[src/rtl/video_timing_pkg.sv]
// rtl/video_timing_pkg.sv - System86 timing defaults and window decode helper
package video_timing_pkg;

  localparam int DEF_CLK_DIV       = 8;
  localparam int DEF_H_W           = 9;
  localparam int DEF_V_W           = 9;
  localparam int DEF_H_TOTAL       = 384;
  localparam int DEF_V_TOTAL       = 264;
  localparam int DEF_H_BLANK_START = 272;
  localparam int DEF_H_BLANK_END   = 368;
  localparam int DEF_H_SYNC_START  = 304;
  localparam int DEF_H_SYNC_END    = 336;
  localparam int DEF_V_BLANK_START = 240;
  localparam int DEF_V_BLANK_END   = 16;
  localparam int DEF_V_SYNC_START  = 248;
  localparam int DEF_V_SYNC_END    = 0;
  localparam int DEF_H_RESET_POS   = 15;

  typedef logic [15:0] coord_t;

  // Half-open window [s,e); s>e wraps through zero, s==e is empty, e==0 runs to the end
  function automatic logic in_window(input coord_t c, input coord_t s, input coord_t e);
    if (s == e)
      return 1'b0;
    else if (s < e)
      return (c >= s) && (c < e);
    else
      return (c >= s) || (c < e);
  endfunction

endpackage

[src/rtl/video_timing_gen_timing_axis.sv]
// rtl/video_timing_gen_timing_axis.sv - wrap counter with registered blank/sync decode
module timing_axis
  import video_timing_pkg::*;
#(
  parameter int W       = 9,
  parameter int TOTAL   = 384,
  parameter int BLANK_S = 272,
  parameter int BLANK_E = 368,
  parameter int SYNC_S  = 304,
  parameter int SYNC_E  = 336
) (
  input  logic         clk,
  input  logic         rst_n,
  input  logic         adv,
  output logic [W-1:0] count,
  output logic [W-1:0] cnt_next,
  output logic         wrap,
  output logic         blank_n,
  output logic         sync_n
);

  assign wrap     = adv && (count == W'(TOTAL - 1));
  assign cnt_next = wrap ? '0 : (adv ? count + W'(1) : count);

  // Count and decode from the next value so the decode lines up with the registered count
  always_ff @(posedge clk or negedge rst_n) begin
    if (!rst_n) begin
      count   <= '0;
      blank_n <= 1'b1;
      sync_n  <= 1'b1;
    end else begin
      count   <= cnt_next;
      blank_n <= ~in_window(16'(cnt_next), 16'(BLANK_S), 16'(BLANK_E));
      sync_n  <= ~in_window(16'(cnt_next), 16'(SYNC_S), 16'(SYNC_E));
    end
  end

endmodule

[src/rtl/video_timing_gen.sv]
// rtl/video_timing_gen.sv - pixel divider, H/V timing, raster IRQ and field parity
module video_timing_gen
  import video_timing_pkg::*;
#(
  parameter int CLK_DIV       = DEF_CLK_DIV,
  parameter int H_W           = DEF_H_W,
  parameter int V_W           = DEF_V_W,
  parameter int H_TOTAL       = DEF_H_TOTAL,
  parameter int V_TOTAL       = DEF_V_TOTAL,
  parameter int H_BLANK_START = DEF_H_BLANK_START,
  parameter int H_BLANK_END   = DEF_H_BLANK_END,
  parameter int H_SYNC_START  = DEF_H_SYNC_START,
  parameter int H_SYNC_END    = DEF_H_SYNC_END,
  parameter int V_BLANK_START = DEF_V_BLANK_START,
  parameter int V_BLANK_END   = DEF_V_BLANK_END,
  parameter int V_SYNC_START  = DEF_V_SYNC_START,
  parameter int V_SYNC_END    = DEF_V_SYNC_END,
  parameter int H_RESET_POS   = DEF_H_RESET_POS
) (
  input  logic           CLK_48M,
  input  logic           rst_n,
  input  logic           IRQ_EN,
  input  logic [V_W-1:0] IRQ_LINE,
  input  logic           IRQ_ACK,
  output logic           PIX_CE,
  output logic [H_W-1:0] H_COUNT,
  output logic [V_W-1:0] V_COUNT,
  output logic           nHSYNC,
  output logic           nVSYNC,
  output logic           nHBLANK,
  output logic           nVBLANK,
  output logic           nHRESET,
  output logic           nVRESET,
  output logic           CLK_1H,
  output logic           CLK_2H,
  output logic           CLK_4H,
  output logic           CLK_1V,
  output logic           CLK_4V,
  output logic           CLK_8V,
  output logic           FIELD,
  output logic           nIRQ
);

  localparam int DW = (CLK_DIV > 2) ? $clog2(CLK_DIV) : 1;

  logic [DW-1:0]  div;
  logic [DW-1:0]  div_next;
  logic [H_W-1:0] h_next;
  logic [V_W-1:0] v_next;
  logic           h_wrap;
  logic           v_wrap;
  logic           irq_set;

  assign div_next = (div == DW'(CLK_DIV - 1)) ? '0 : div + DW'(1);

  // Master-clock divider; PIX_CE is high exactly while the divider holds CLK_DIV-1
  always_ff @(posedge CLK_48M or negedge rst_n) begin
    if (!rst_n) begin
      div    <= '0;
      PIX_CE <= 1'b0;
    end else begin
      div    <= div_next;
      PIX_CE <= (div_next == DW'(CLK_DIV - 1));
    end
  end

  timing_axis #(
    .W(H_W), .TOTAL(H_TOTAL),
    .BLANK_S(H_BLANK_START), .BLANK_E(H_BLANK_END),
    .SYNC_S(H_SYNC_START), .SYNC_E(H_SYNC_END)
  ) u_h_axis (
    .clk(CLK_48M), .rst_n(rst_n), .adv(PIX_CE),
    .count(H_COUNT), .cnt_next(h_next), .wrap(h_wrap),
    .blank_n(nHBLANK), .sync_n(nHSYNC)
  );

  timing_axis #(
    .W(V_W), .TOTAL(V_TOTAL),
    .BLANK_S(V_BLANK_START), .BLANK_E(V_BLANK_END),
    .SYNC_S(V_SYNC_START), .SYNC_E(V_SYNC_END)
  ) u_v_axis (
    .clk(CLK_48M), .rst_n(rst_n), .adv(h_wrap),
    .count(V_COUNT), .cnt_next(v_next), .wrap(v_wrap),
    .blank_n(nVBLANK), .sync_n(nVSYNC)
  );

  assign CLK_1H = H_COUNT[0];
  assign CLK_2H = H_COUNT[1];
  assign CLK_4H = H_COUNT[2];
  assign CLK_1V = V_COUNT[0];
  assign CLK_4V = V_COUNT[2];
  assign CLK_8V = V_COUNT[3];

  // Reset strobes, decoded from next counts so they align with H_COUNT/V_COUNT
  always_ff @(posedge CLK_48M or negedge rst_n) begin
    if (!rst_n) begin
      nHRESET <= 1'b1;
      nVRESET <= 1'b1;
    end else begin
      nHRESET <= ~(h_next == H_W'(H_RESET_POS));
      nVRESET <= ~((h_next == H_W'(H_RESET_POS)) && (v_next == '0));
    end
  end

  // Field parity flips once per frame on the vertical wrap
  always_ff @(posedge CLK_48M or negedge rst_n) begin
    if (!rst_n)
      FIELD <= 1'b0;
    else if (v_wrap)
      FIELD <= ~FIELD;
  end

  // Lines past V_TOTAL-1 never match v_next, so out-of-range IRQ_LINE cannot fire
  assign irq_set = h_wrap && IRQ_EN && (v_next == IRQ_LINE);

  // Raster IRQ latch; a set event beats a coincident acknowledge
  always_ff @(posedge CLK_48M or negedge rst_n) begin
    if (!rst_n)
      nIRQ <= 1'b1;
    else if (irq_set)
      nIRQ <= 1'b0;
    else if (IRQ_ACK)
      nIRQ <= 1'b1;
  end

endmodule
[config.mk]
export PLATFORM = ihp-sg13g2
export DESIGN_NAME = video_timing_gen
export DESIGN_NICKNAME = d
export VERILOG_FILES = /design/src/rtl/video_timing_pkg.sv /design/src/rtl/video_timing_gen_timing_axis.sv /design/src/rtl/video_timing_gen.sv
export SDC_FILE = /design/constraint.sdc
export NUM_CORES = 1
export LEC_CHECK = 0
export BUFFER_PORTS_ARGS = -buffer_cell sg13g2_buf_2
export CAP_MARGIN = 20
export CELL_PAD_IN_SITES_DETAIL_PLACEMENT = 1
export CELL_PAD_IN_SITES_GLOBAL_PLACEMENT = 2
export CORE_MARGIN = 20
export CORE_UTILIZATION = 35
export DETAILED_ROUTE_END_ITERATION = 8
export PLACE_DENSITY = 0.91
export SLEW_MARGIN = 20
export SYNTH_ARGS = -nofsm -noshare
export SYNTH_HDL_FRONTEND = slang
export SYNTH_SLANG_ARGS = --single-unit
[constraint.sdc]
create_clock -name CLK_48M -period 1.6 [get_ports CLK_48M]
set_input_delay 0.16 -clock CLK_48M [delete_from_list [all_inputs] [get_ports CLK_48M]]
set_output_delay 0.16 -clock CLK_48M [all_outputs]
set_load 0.01 [all_outputs]
After elaboration in Yosys (flattened, before gate mapping) --
Cells that the tools add are included.
Storage, ports and cells: memories kept 0, logic and storage cells 52, input bits 13, bits in read-only memories 0, memory bits (writable) 0, register bits 30, output and inout port bits 33, bits in latches 0
Cells by class: multiplexer cells 7, reduce and logical (&&, ||, !) cells 10, $mul 0, magnitude comparators 7, div/mod/pow operators 0, add/subtract/negate cells 3, eq/ne operators 6, shift-type cells 0, bitwise operators 7
Operator list (count):
- 9-bit 2-to-1 mux | 4
- 9-bit by 1-bit adder with 9-bit output, second input constant | 2
- 9-bit == test, second input constant | 2
- 9-bit by 8-bit greater-or-equal comparator with 1-bit output, second input constant | 2
- 9-bit greater-or-equal comparator, second input constant | 2
- 9-bit < comparator, second input constant | 2
- 9-bit by 4-bit == test with 1-bit output, second input constant | 1
- 9-bit == test | 1
- 9-bit logical NOT | 1
- 9-bit by 5-bit < comparator with 1-bit output, second input constant | 1
- 1-bit logical AND | 7
- 1-bit NOT | 7
- 3-bit == test, second input constant | 2
- 3-bit by 1-bit adder with 3-bit output, second input constant | 1
- 3-bit 2-to-1 mux | 1
- 1-bit 2-to-1 mux | 2
- 2-bit nonzero test | 1
- 1-bit logical OR | 1

Longest topological paths before layout --
Gate-level depths: netlist (run 1).
depth in word-level cells 7, mapped depth 8, mapped depth without buffers 7

Hierarchy --
From an unflattened synthesis (run 1), not the netlist that was laid out.
Second synthesis, totals: cell total of the unflattened synthesis 138, area, all modules 2641.8 um2
Modules (own cells, without submodules):
- timing_axis (u_v_axis) | sequential area each 538.9 um2, area each 934.4 um2, cells each 49, instances 1
- timing_axis (u_h_axis) | sequential area each 538.9 um2, area each 912.6 um2, cells each 44, instances 1
- video_timing_gen | sequential area each 391.9 um2, area each 794.7 um2, cells each 45, instances 1

Worst setup path after synthesis (run 1) --
Ideal clock, no wire load.
path type reg2reg, start point register u_h_axis.count[4], end point register nIRQ, period minus slack after synthesis 1362 ps, stages on the path, launching flop included 7, arrival 1233 ps, path buffers 0, setup time 129 ps, data required time 1471 ps, path slack 238 ps, cells stage by stage dfrbpq_1 -> nand4_1 -> nor4_1 -> xnor2_1 -> nor4_2 -> nand4_1 -> o21ai_1
Between the ends: word-level cells in the longest chain between the ends 7, elaborated cells between the ends (all ways) 10, those cells by class eq/ne: 2; mux: 3; reduce/logical: 5
RTL lines:
- from (decl) | line video_timing_gen_timing_axis.sv:15 | output logic [W-1:0] count,
- from (signal assigned) | line video_timing_gen_timing_axis.sv:32 | count <= cnt_next;
- 9-bit == test * | line video_timing_gen_timing_axis.sv:22 | assign wrap = adv && (count == W'(TOTAL - 1));
- 1-bit logical AND * | line video_timing_gen_timing_axis.sv:22
- 9-bit 2-to-1 mux / 1-bit logical AND (equally long branches) | line video_timing_gen_timing_axis.sv:23, video_timing_gen_timing_axis.sv:22
- 9-bit 2-to-1 mux | line video_timing_gen_timing_axis.sv:23 | assign cnt_next = wrap ? '0 : (adv ? count + W'(1) : count);
- 9-bit == test | line video_timing_gen.sv:114 | assign irq_set = h_wrap && IRQ_EN && (v_next == IRQ_LINE);
- 1-bit logical AND * | line video_timing_gen.sv:114
- 1-bit 2-to-1 mux / 2-bit nonzero test (equally long branches)
- to (signal assigned) | line video_timing_gen.sv:119 | nIRQ <= 1'b1;
- to (signal assigned) | line video_timing_gen.sv:121 | nIRQ <= 1'b0;
- to (signal assigned) | line video_timing_gen.sv:123 | nIRQ <= 1'b1;
- to (decl) | line video_timing_gen.sv:41 | output logic nIRQ
Mark *: on every way between the ends. The rest lies on a longest branch, timed or not. A chain may end at the register's enable or synchronous reset.

Final worst setup path (run 1) --
start point register u_v_axis.count[1], end point register nVRESET
Between the ends: word-level cells in the longest chain between the ends 6, elaborated cells between the ends (all ways) 8, those cells by class add/sub: 1; eq/ne: 1; mux: 2; bitwise: 1; reduce/logical: 3
RTL lines:
- from (decl) | line video_timing_gen_timing_axis.sv:15
- from (signal assigned) | line video_timing_gen_timing_axis.sv:32
- 9-bit by 1-bit adder with 9-bit output / 9-bit == test (equally long branches) | line video_timing_gen_timing_axis.sv:23, video_timing_gen_timing_axis.sv:22
- 9-bit 2-to-1 mux / 1-bit logical AND (equally long branches) | line video_timing_gen_timing_axis.sv:23, video_timing_gen_timing_axis.sv:22
- 9-bit 2-to-1 mux * | line video_timing_gen_timing_axis.sv:23
- via u_v_axis.cnt_next[8] | line video_timing_gen_timing_axis.sv:16 | output logic [W-1:0] cnt_next,
- 9-bit logical NOT * | line video_timing_gen.sv:101 | nVRESET <= ~((h_next == H_W'(H_RESET_POS)) && (v_next == '0));
- 1-bit logical AND * | line video_timing_gen.sv:101
- 1-bit NOT * | line video_timing_gen.sv:101
- to (signal assigned) | line video_timing_gen.sv:101
- to (decl) | line video_timing_gen.sv:33 | output logic nVRESET,
The timed path passes the listed nets; every way through them passes the cells marked *.

==> flow_summary.ini, run 1 <==
[placement]
portBuffers = 45
place.gp.congestion = 0.504
detailed_place_hpwl_um = 5490

[setup_path]
critical_path.most_common_cell = nand2_1
crit_path_cell_trace = nand2_1 > nor3_1 > nand3_1 > nand2_1 > mux2_2 > inv_4 > nor4_2
required_ns = 1.69
path_delay_family = simple AND/OR/NAND/NOR gates
r2r_start = u_v_axis.count[1]
rrSetupSlack_ns = 0.13
setup.worst_path.end_class = flip-flop
critical-path-max-stage-delay_ns = 0.29
worstPathMaxFanout = 6
rr_worst_depth = 7
crit_slowest_cell = nor3_1
crit_arrival_ns = 1.56
path_depth = 7
startpoint_type = flip-flop
cp_num_buf_inv = 1
r2r_end = nVRESET
path_class = flip-flop to flip-flop

[power_and_ir_drop]
pwr_density_cell_mw_per_mm2 = 378
worst_ir_drop_vdd_mv = 2.91
cellLeakagePower_uw = 0.293

[global_routing]
grt_start_max_net_pins = 9
grtUsageTotal = 0.0556
grt_pass1_wl_um = 10800
grt_pass1_vias = 1651
antenna_found_initial = 0
grt.overflow.total = 0

[routing]
wl_metal4_um = 153
antenna_left = 0
drcViolationCount = 0
wl_metal3_um = 2990
via_count = 1518
drtIter0Drc = 112
drt-metal2-wl_um = 3870
drt-pass1-iter-count = 4
drt-total-wl_um = 7010
wl_per_cell_um = 27.0
viasPerCell = 5.84

[die]
core-area_sq_mm = 0.00858
pin_count = 46
dieArea_sq_mm = 0.0182
start_util = 0.368
num_rows = 24
nWellTaps = 0
die_w_um = 135
dieHeight_um = 135

[clock_network]
insertion_delay_ns = 0.23
cts_tree = built
cts.sinks = 30
postCtsHoldBufs = 0
clockBufferDepth = 2
htree_levels = 3
cts_buffers = 9
clkTransAtPathRegs_ns = 0.04
cts-root-buf = buf_4

[yosys]
synthTopCellsByArea = dfrbpq_1 47%, xnor2_1 7.8%, nand4_1 4.5%
synth_compound_area_frac = 0.0667
synth_xor_area_frac = 0.106
synth-simple-area-share = 0.273
seq_area_frac_synth = 0.466
synthCells = 192
synth_comb_area_leader = simple AND/OR/NAND/NOR gates
synth_cell_types = 33
ys.flop_type = dfrbpq_1
synthMuxAreaShare = 0.0299
syn_nets = 205
yosys_warnings = 1
syn_avg_cell_area_sq_um = 16.4
yosysMostFrequentCell = dfrbpq_1
yosysTopAreaCell = dfrbpq_1
synth_top_area_share = 0.466
synth_area_sq_mm = 0.00315
yosys_register_bits = 30
synth_common_cells = 30 x dfrbpq_1, 17 x nand2_1, 17 x xnor2_1, 13 x nand4_1, 12 x nor2_1

[timing]
worst_pin_slew_ns = 0.268
finalSetupViolations = 0
rsz0062_at_grt = false
period_needed_ns = 1.47
drv_fanout = 0
finClkSkew_ns = 0.00338
period_share = 0.920
slew_viol_final = 0
slew_headroom = 0.893
hold_slack_ns = 0.134
hold_violations = 0
setup_tns_ns = 0
clock.fmax_ghz = 0.680

[layout]
layout.nets = 273
num_antenna_cells = 0
nFillCells = 611
drive_above_1_share = 0.254
syn2layout_area_growth_pct = 19.9

[hold_path]
holdPathEnd = nIRQ
hold_path.class = input pin to flip-flop
min_from = IRQ_ACK
holdPathStages = 3

[run]
maxCapViolations = 0

[outcome]
status = finished clean
## report_power, final
group	internal (uW)	switching, uW
clock network	209	179
registers	1000	0
logic	17.7	23.6
total	1230	203
## per-layer routing
| layer | global-route usage | vias up | part of all wire |
|---|---|---|---|
| Metal4 | 0 | 0 | 0.022 |
| Metal5 | 0 | - | 0 |
| Metal3 | 0.0809 | 30 | 0.43 |
| Metal2 | 0.150 | 678 | 0.55 |
| Metal1 | - | 810 | - |
## worst reg2reg max path, stage by stage, from the launching register on
cell      delay, ns
dfrbpq_1       0.25
nand2_1        0.22
nor3_1         0.29
nand3_1        0.22
nand2_1        0.07
mux2_2         0.13
inv_4          0.03
nor4_2         0.12
## repair_timing
action / in CTS / in global routing
setup buffers: 0 / 5
setup endpoints to repair: 0 / 2
resized for setup: 0 / 1
## layout by cell type (no fill, tap or decap), drive strengths merged
cell type / netlist / layout
or3: 2 / 2
and3: 3 / 3
nand3: 8 / 8
inv: 12 / 14
nand4: 13 / 13
nand3b: 2 / 2
xor2: 6 / 6
nor4: 7 / 7
a21o: 2 / 2
or2: 2 / 2
nor2: 14 / 14
mux2: 5 / 5
nand2: 17 / 17
xnor2: 17 / 17
nand2b: 5 / 5
or4: 1 / 1
nor2b: 4 / 4
nor3: 2 / 2
a21oi: 7 / 7
o21ai: 11 / 11
dfrbpq: 30 / 30
buf: 12 / 78
and4: 2 / 2
a22oi: 2 / 2
and2: 6 / 6
## area by class of cell
cell class | instances | area [sq um] | share of cell area
clock buffer | 9 | 131 | 0.0346
clock inverter | 2 | 10.9 | 0.00288
inverter | 12 | 70.8 | 0.0187
multi-input combinational | 138 | 1510 | 0.400
sequential | 30 | 1470 | 0.389
timing repair buffer | 69 | 586 | 0.155
## kinds of logic after synthesis
group	Yosys count
flops	30
xor+xnor	23
simple gates	88
mux	5
compound gates	22
buf+inv	24
## flip-flops by register name, summed over array words and instances, names as in the netlist
signal and flops:
FIELD 1, PIX_CE 1, div 3, nHRESET 1, nIRQ 1, nVRESET 1
u_h_axis.blank_n 1, u_h_axis.count 9, u_h_axis.sync_n 1, u_v_axis.blank_n 1, u_v_axis.count 9, u_v_axis.sync_n 1
## worst max path at each step
stage	slack (ns)	to	from
6_report	0.13	nVRESET	u_v_axis.count[1]
5_1_grt	0.02	nVRESET	u_v_axis.count[1]
4_1_cts	0.09	nIRQ	u_h_axis.count[3]
3_5_place_dp	0.11	nIRQ	u_h_axis.count[3]
3_3_place_gp	0.19	nIRQ	u_h_axis.count[3]
2_1_floorplan	0.24	nIRQ	u_h_axis.count[4]
## stage by stage
step / power (uW) / area [sq um] / utilization / instances / worst slack, ns
3_5_place_dp: 1050 / 3590 / 0.418 / 244 / 0.107
3_3_place_gp: 1050 / 3590 / 0.418 / 244 / 0.187
2_1_floorplan: 1030 / 3150 / - / 192 / 0.238
6_report: 1430 / 3780 / 0.441 / 260 / 0.128
4_1_cts: 1440 / 3730 / 0.435 / 255 / 0.0908
5_1_grt: 1470 / 3780 / 0.441 / 260 / 0.0229
No activity file was read; power rests on OpenSTA's default activity.
==> run 2: changes to the inputs <==
Settings changed: CORE_ASPECT_RATIO from default to 0.6.
==> run 2 against run 1 <==
Against the previous run: register-to-register slack about the same; total power up 1.1%; sequential share of layout area up 0.21 points; largest power group unchanged.
==> flow_summary.ini, run 2 (same netlist as run 1, synthesis figures left out) <==
[outcome]
status = finished clean

[hold_path]
hold_path.class = input pin to flip-flop
holdPathEnd = nIRQ
holdPathStages = 3
min_from = IRQ_ACK

[placement]
place.gp.congestion = 0.521
detailed_place_hpwl_um = 5600
portBuffers = 45
dp_slack_ns = 0.117

[routing]
drcViolationCount = 0
drt-total-wl_um = 7130
drtIter0Drc = 66
drt-pass1-iter-count = 4
via_count = 1554
antenna_left = 0
viasPerCell = 6.07
wl_per_cell_um = 27.8

[layout]
final_cell_mix = 48 x buf_2, 30 x dfrbpq_1, 17 x nand2_1, 17 x xnor2_1, 16 x buf_1
num_antenna_cells = 0
layout.nets = 269
layout_commonest_cell = buf_2
multi_input_area_sq_mm = 0.00151
regArea_sq_mm = 0.00147
drive_above_1_share = 0.266
syn2layout_area_growth_pct = 19.2
nFillCells = 594
reg_top3 = u_h_axis.count (9), u_v_axis.count (9), div (3)

[clock_network]
htree_levels = 3
clockBufferDepth = 2
cts_buffers = 9
insertion_delay_ns = 0.23
clkTransAtPathRegs_ns = 0.04
cts_tree = built
cts-root-buf = buf_4
cts.sinks = 30

[die]
start_util = 0.380
num_rows = 18
dieHeight_um = 114
pin_count = 46
core-area_sq_mm = 0.00830
die_w_um = 163
nWellTaps = 0
dieArea_sq_mm = 0.0185

[setup_path]
r2r_start = u_h_axis.count[0]
r2r_end = nIRQ
setup.worst_path.end_class = flip-flop
path_class = flip-flop to flip-flop
crit_arrival_ns = 1.56
startpoint_type = flip-flop
rr_worst_depth = 8
worstPathMaxFanout = 6
required_ns = 1.70
rrSetupSlack_ns = 0.14

[timing]
finalWorstSetupSlack_ns = 0.140
period_needed_ns = 1.46
worst_pin_slew_ns = 0.284
finClkSkew_ns = 0.00758
hold_violations = 0
rsz0062_at_grt = false
setup_tns_ns = 0
clock.fmax_ghz = 0.685
period_share = 0.912
finalSetupViolations = 0
slew_viol_final = 0
slew_headroom = 0.887
drv_fanout = 0

[global_routing]
grt_start_max_net_pins = 9
grt_pass1_wl_um = 10900
grt_pass1_vias = 1737
grtUsageTotal = 0.0547
antenna_found_initial = 0
grt.overflow.total = 0

[power_and_ir_drop]
cellLeakagePower_uw = 0.277
totalPowerFinal_uw = 1440
p_sw_frac = 0.151
worst_ir_drop_vdd_mv = 5.87
seqPwrFrac = 0.692
combPwrFrac = 0.029
internal-power_uw = 1230
clockPowerShare = 0.279
pwr_density_cell_mw_per_mm2 = 384
switchingPower_uw = 218

[run]
maxCapViolations = 0
## run 2: stage by stage
stage               std cells  hold slack (ns)  utilization  cell area (sq um)
global placement          242            0.270        0.431               3580
global route              256            0.118        0.453               3760
CTS                       253            0.120        0.448               3720
finish                    256            0.123        0.453               3760
detailed placement        242            0.274        0.431               3580
floorplan                 192            0.255            -               3150
## run 2: power by group through the flow
stage               sequential, uW  clock (uW)  combinational [uW]
global placement              1010           0                41.6
detailed placement            1010           0                42.4
finish                         999         404                41.8
global route                   998         442                46.5
CTS                            999         411                42.6
floorplan                     1010           0                14.3
## run 2: worst max-delay path, stage by stage, from the launching register on
cell and delay [ns]:
dfrbpq_1 0.24, nand4_1 0.14, buf_1 0.15, nor2_2 0.08, buf_1 0.14, nand4_1 0.20, mux2_1 0.19, nand4_1 0.10
o21ai_1 0.10
## run 2: worst max-delay path by stage
stage / slack [ns] / endpoint / cells after the start / startpoint
after CTS: 0.10 / u_v_axis.sync_n / 7 / u_h_axis.count[5]
final: 0.14 / nIRQ / 8 / u_h_axis.count[0]
after global placement: 0.16 / u_v_axis.sync_n / 8 / u_h_axis.count[0]
after global routing: 0.02 / nIRQ / 8 / u_h_axis.count[1]
after detailed placement: 0.12 / u_v_axis.sync_n / 7 / u_h_axis.count[5]
after floorplan: 0.24 / nIRQ / 6 / u_h_axis.count[4]
## run 2: what timing repair did
| action | 4_1_cts | 5_1_grt |
|---|---|---|
| setup buffers | 0 | 3 |
| gates resized for setup | 0 | 1 |
| hold buffers | 0 | 0 |
| setup endpoints to repair | 0 | 2 |
## run 2: cell type report
class,instances,area share
Timing Repair Buffer,65,0.151
Clock buffer,9,0.0347
Sequential cell,30,0.391
Clock inverter,2,0.00290
Multi-Input combinational cell,138,0.402
Inverter,12,0.0188
## run 2: layer usage
layer | routed length (um) | track usage | vias to the layer above | part of all wire
Metal5 | 0 | 0 | - | 0
Metal4 | 52 | 0.000514 | 0 | 0.0073
Metal3 | 3840 | 0.106 | 9 | 0.54
Metal2 | 3240 | 0.113 | 738 | 0.45
Metal1 | - | - | 807 | -
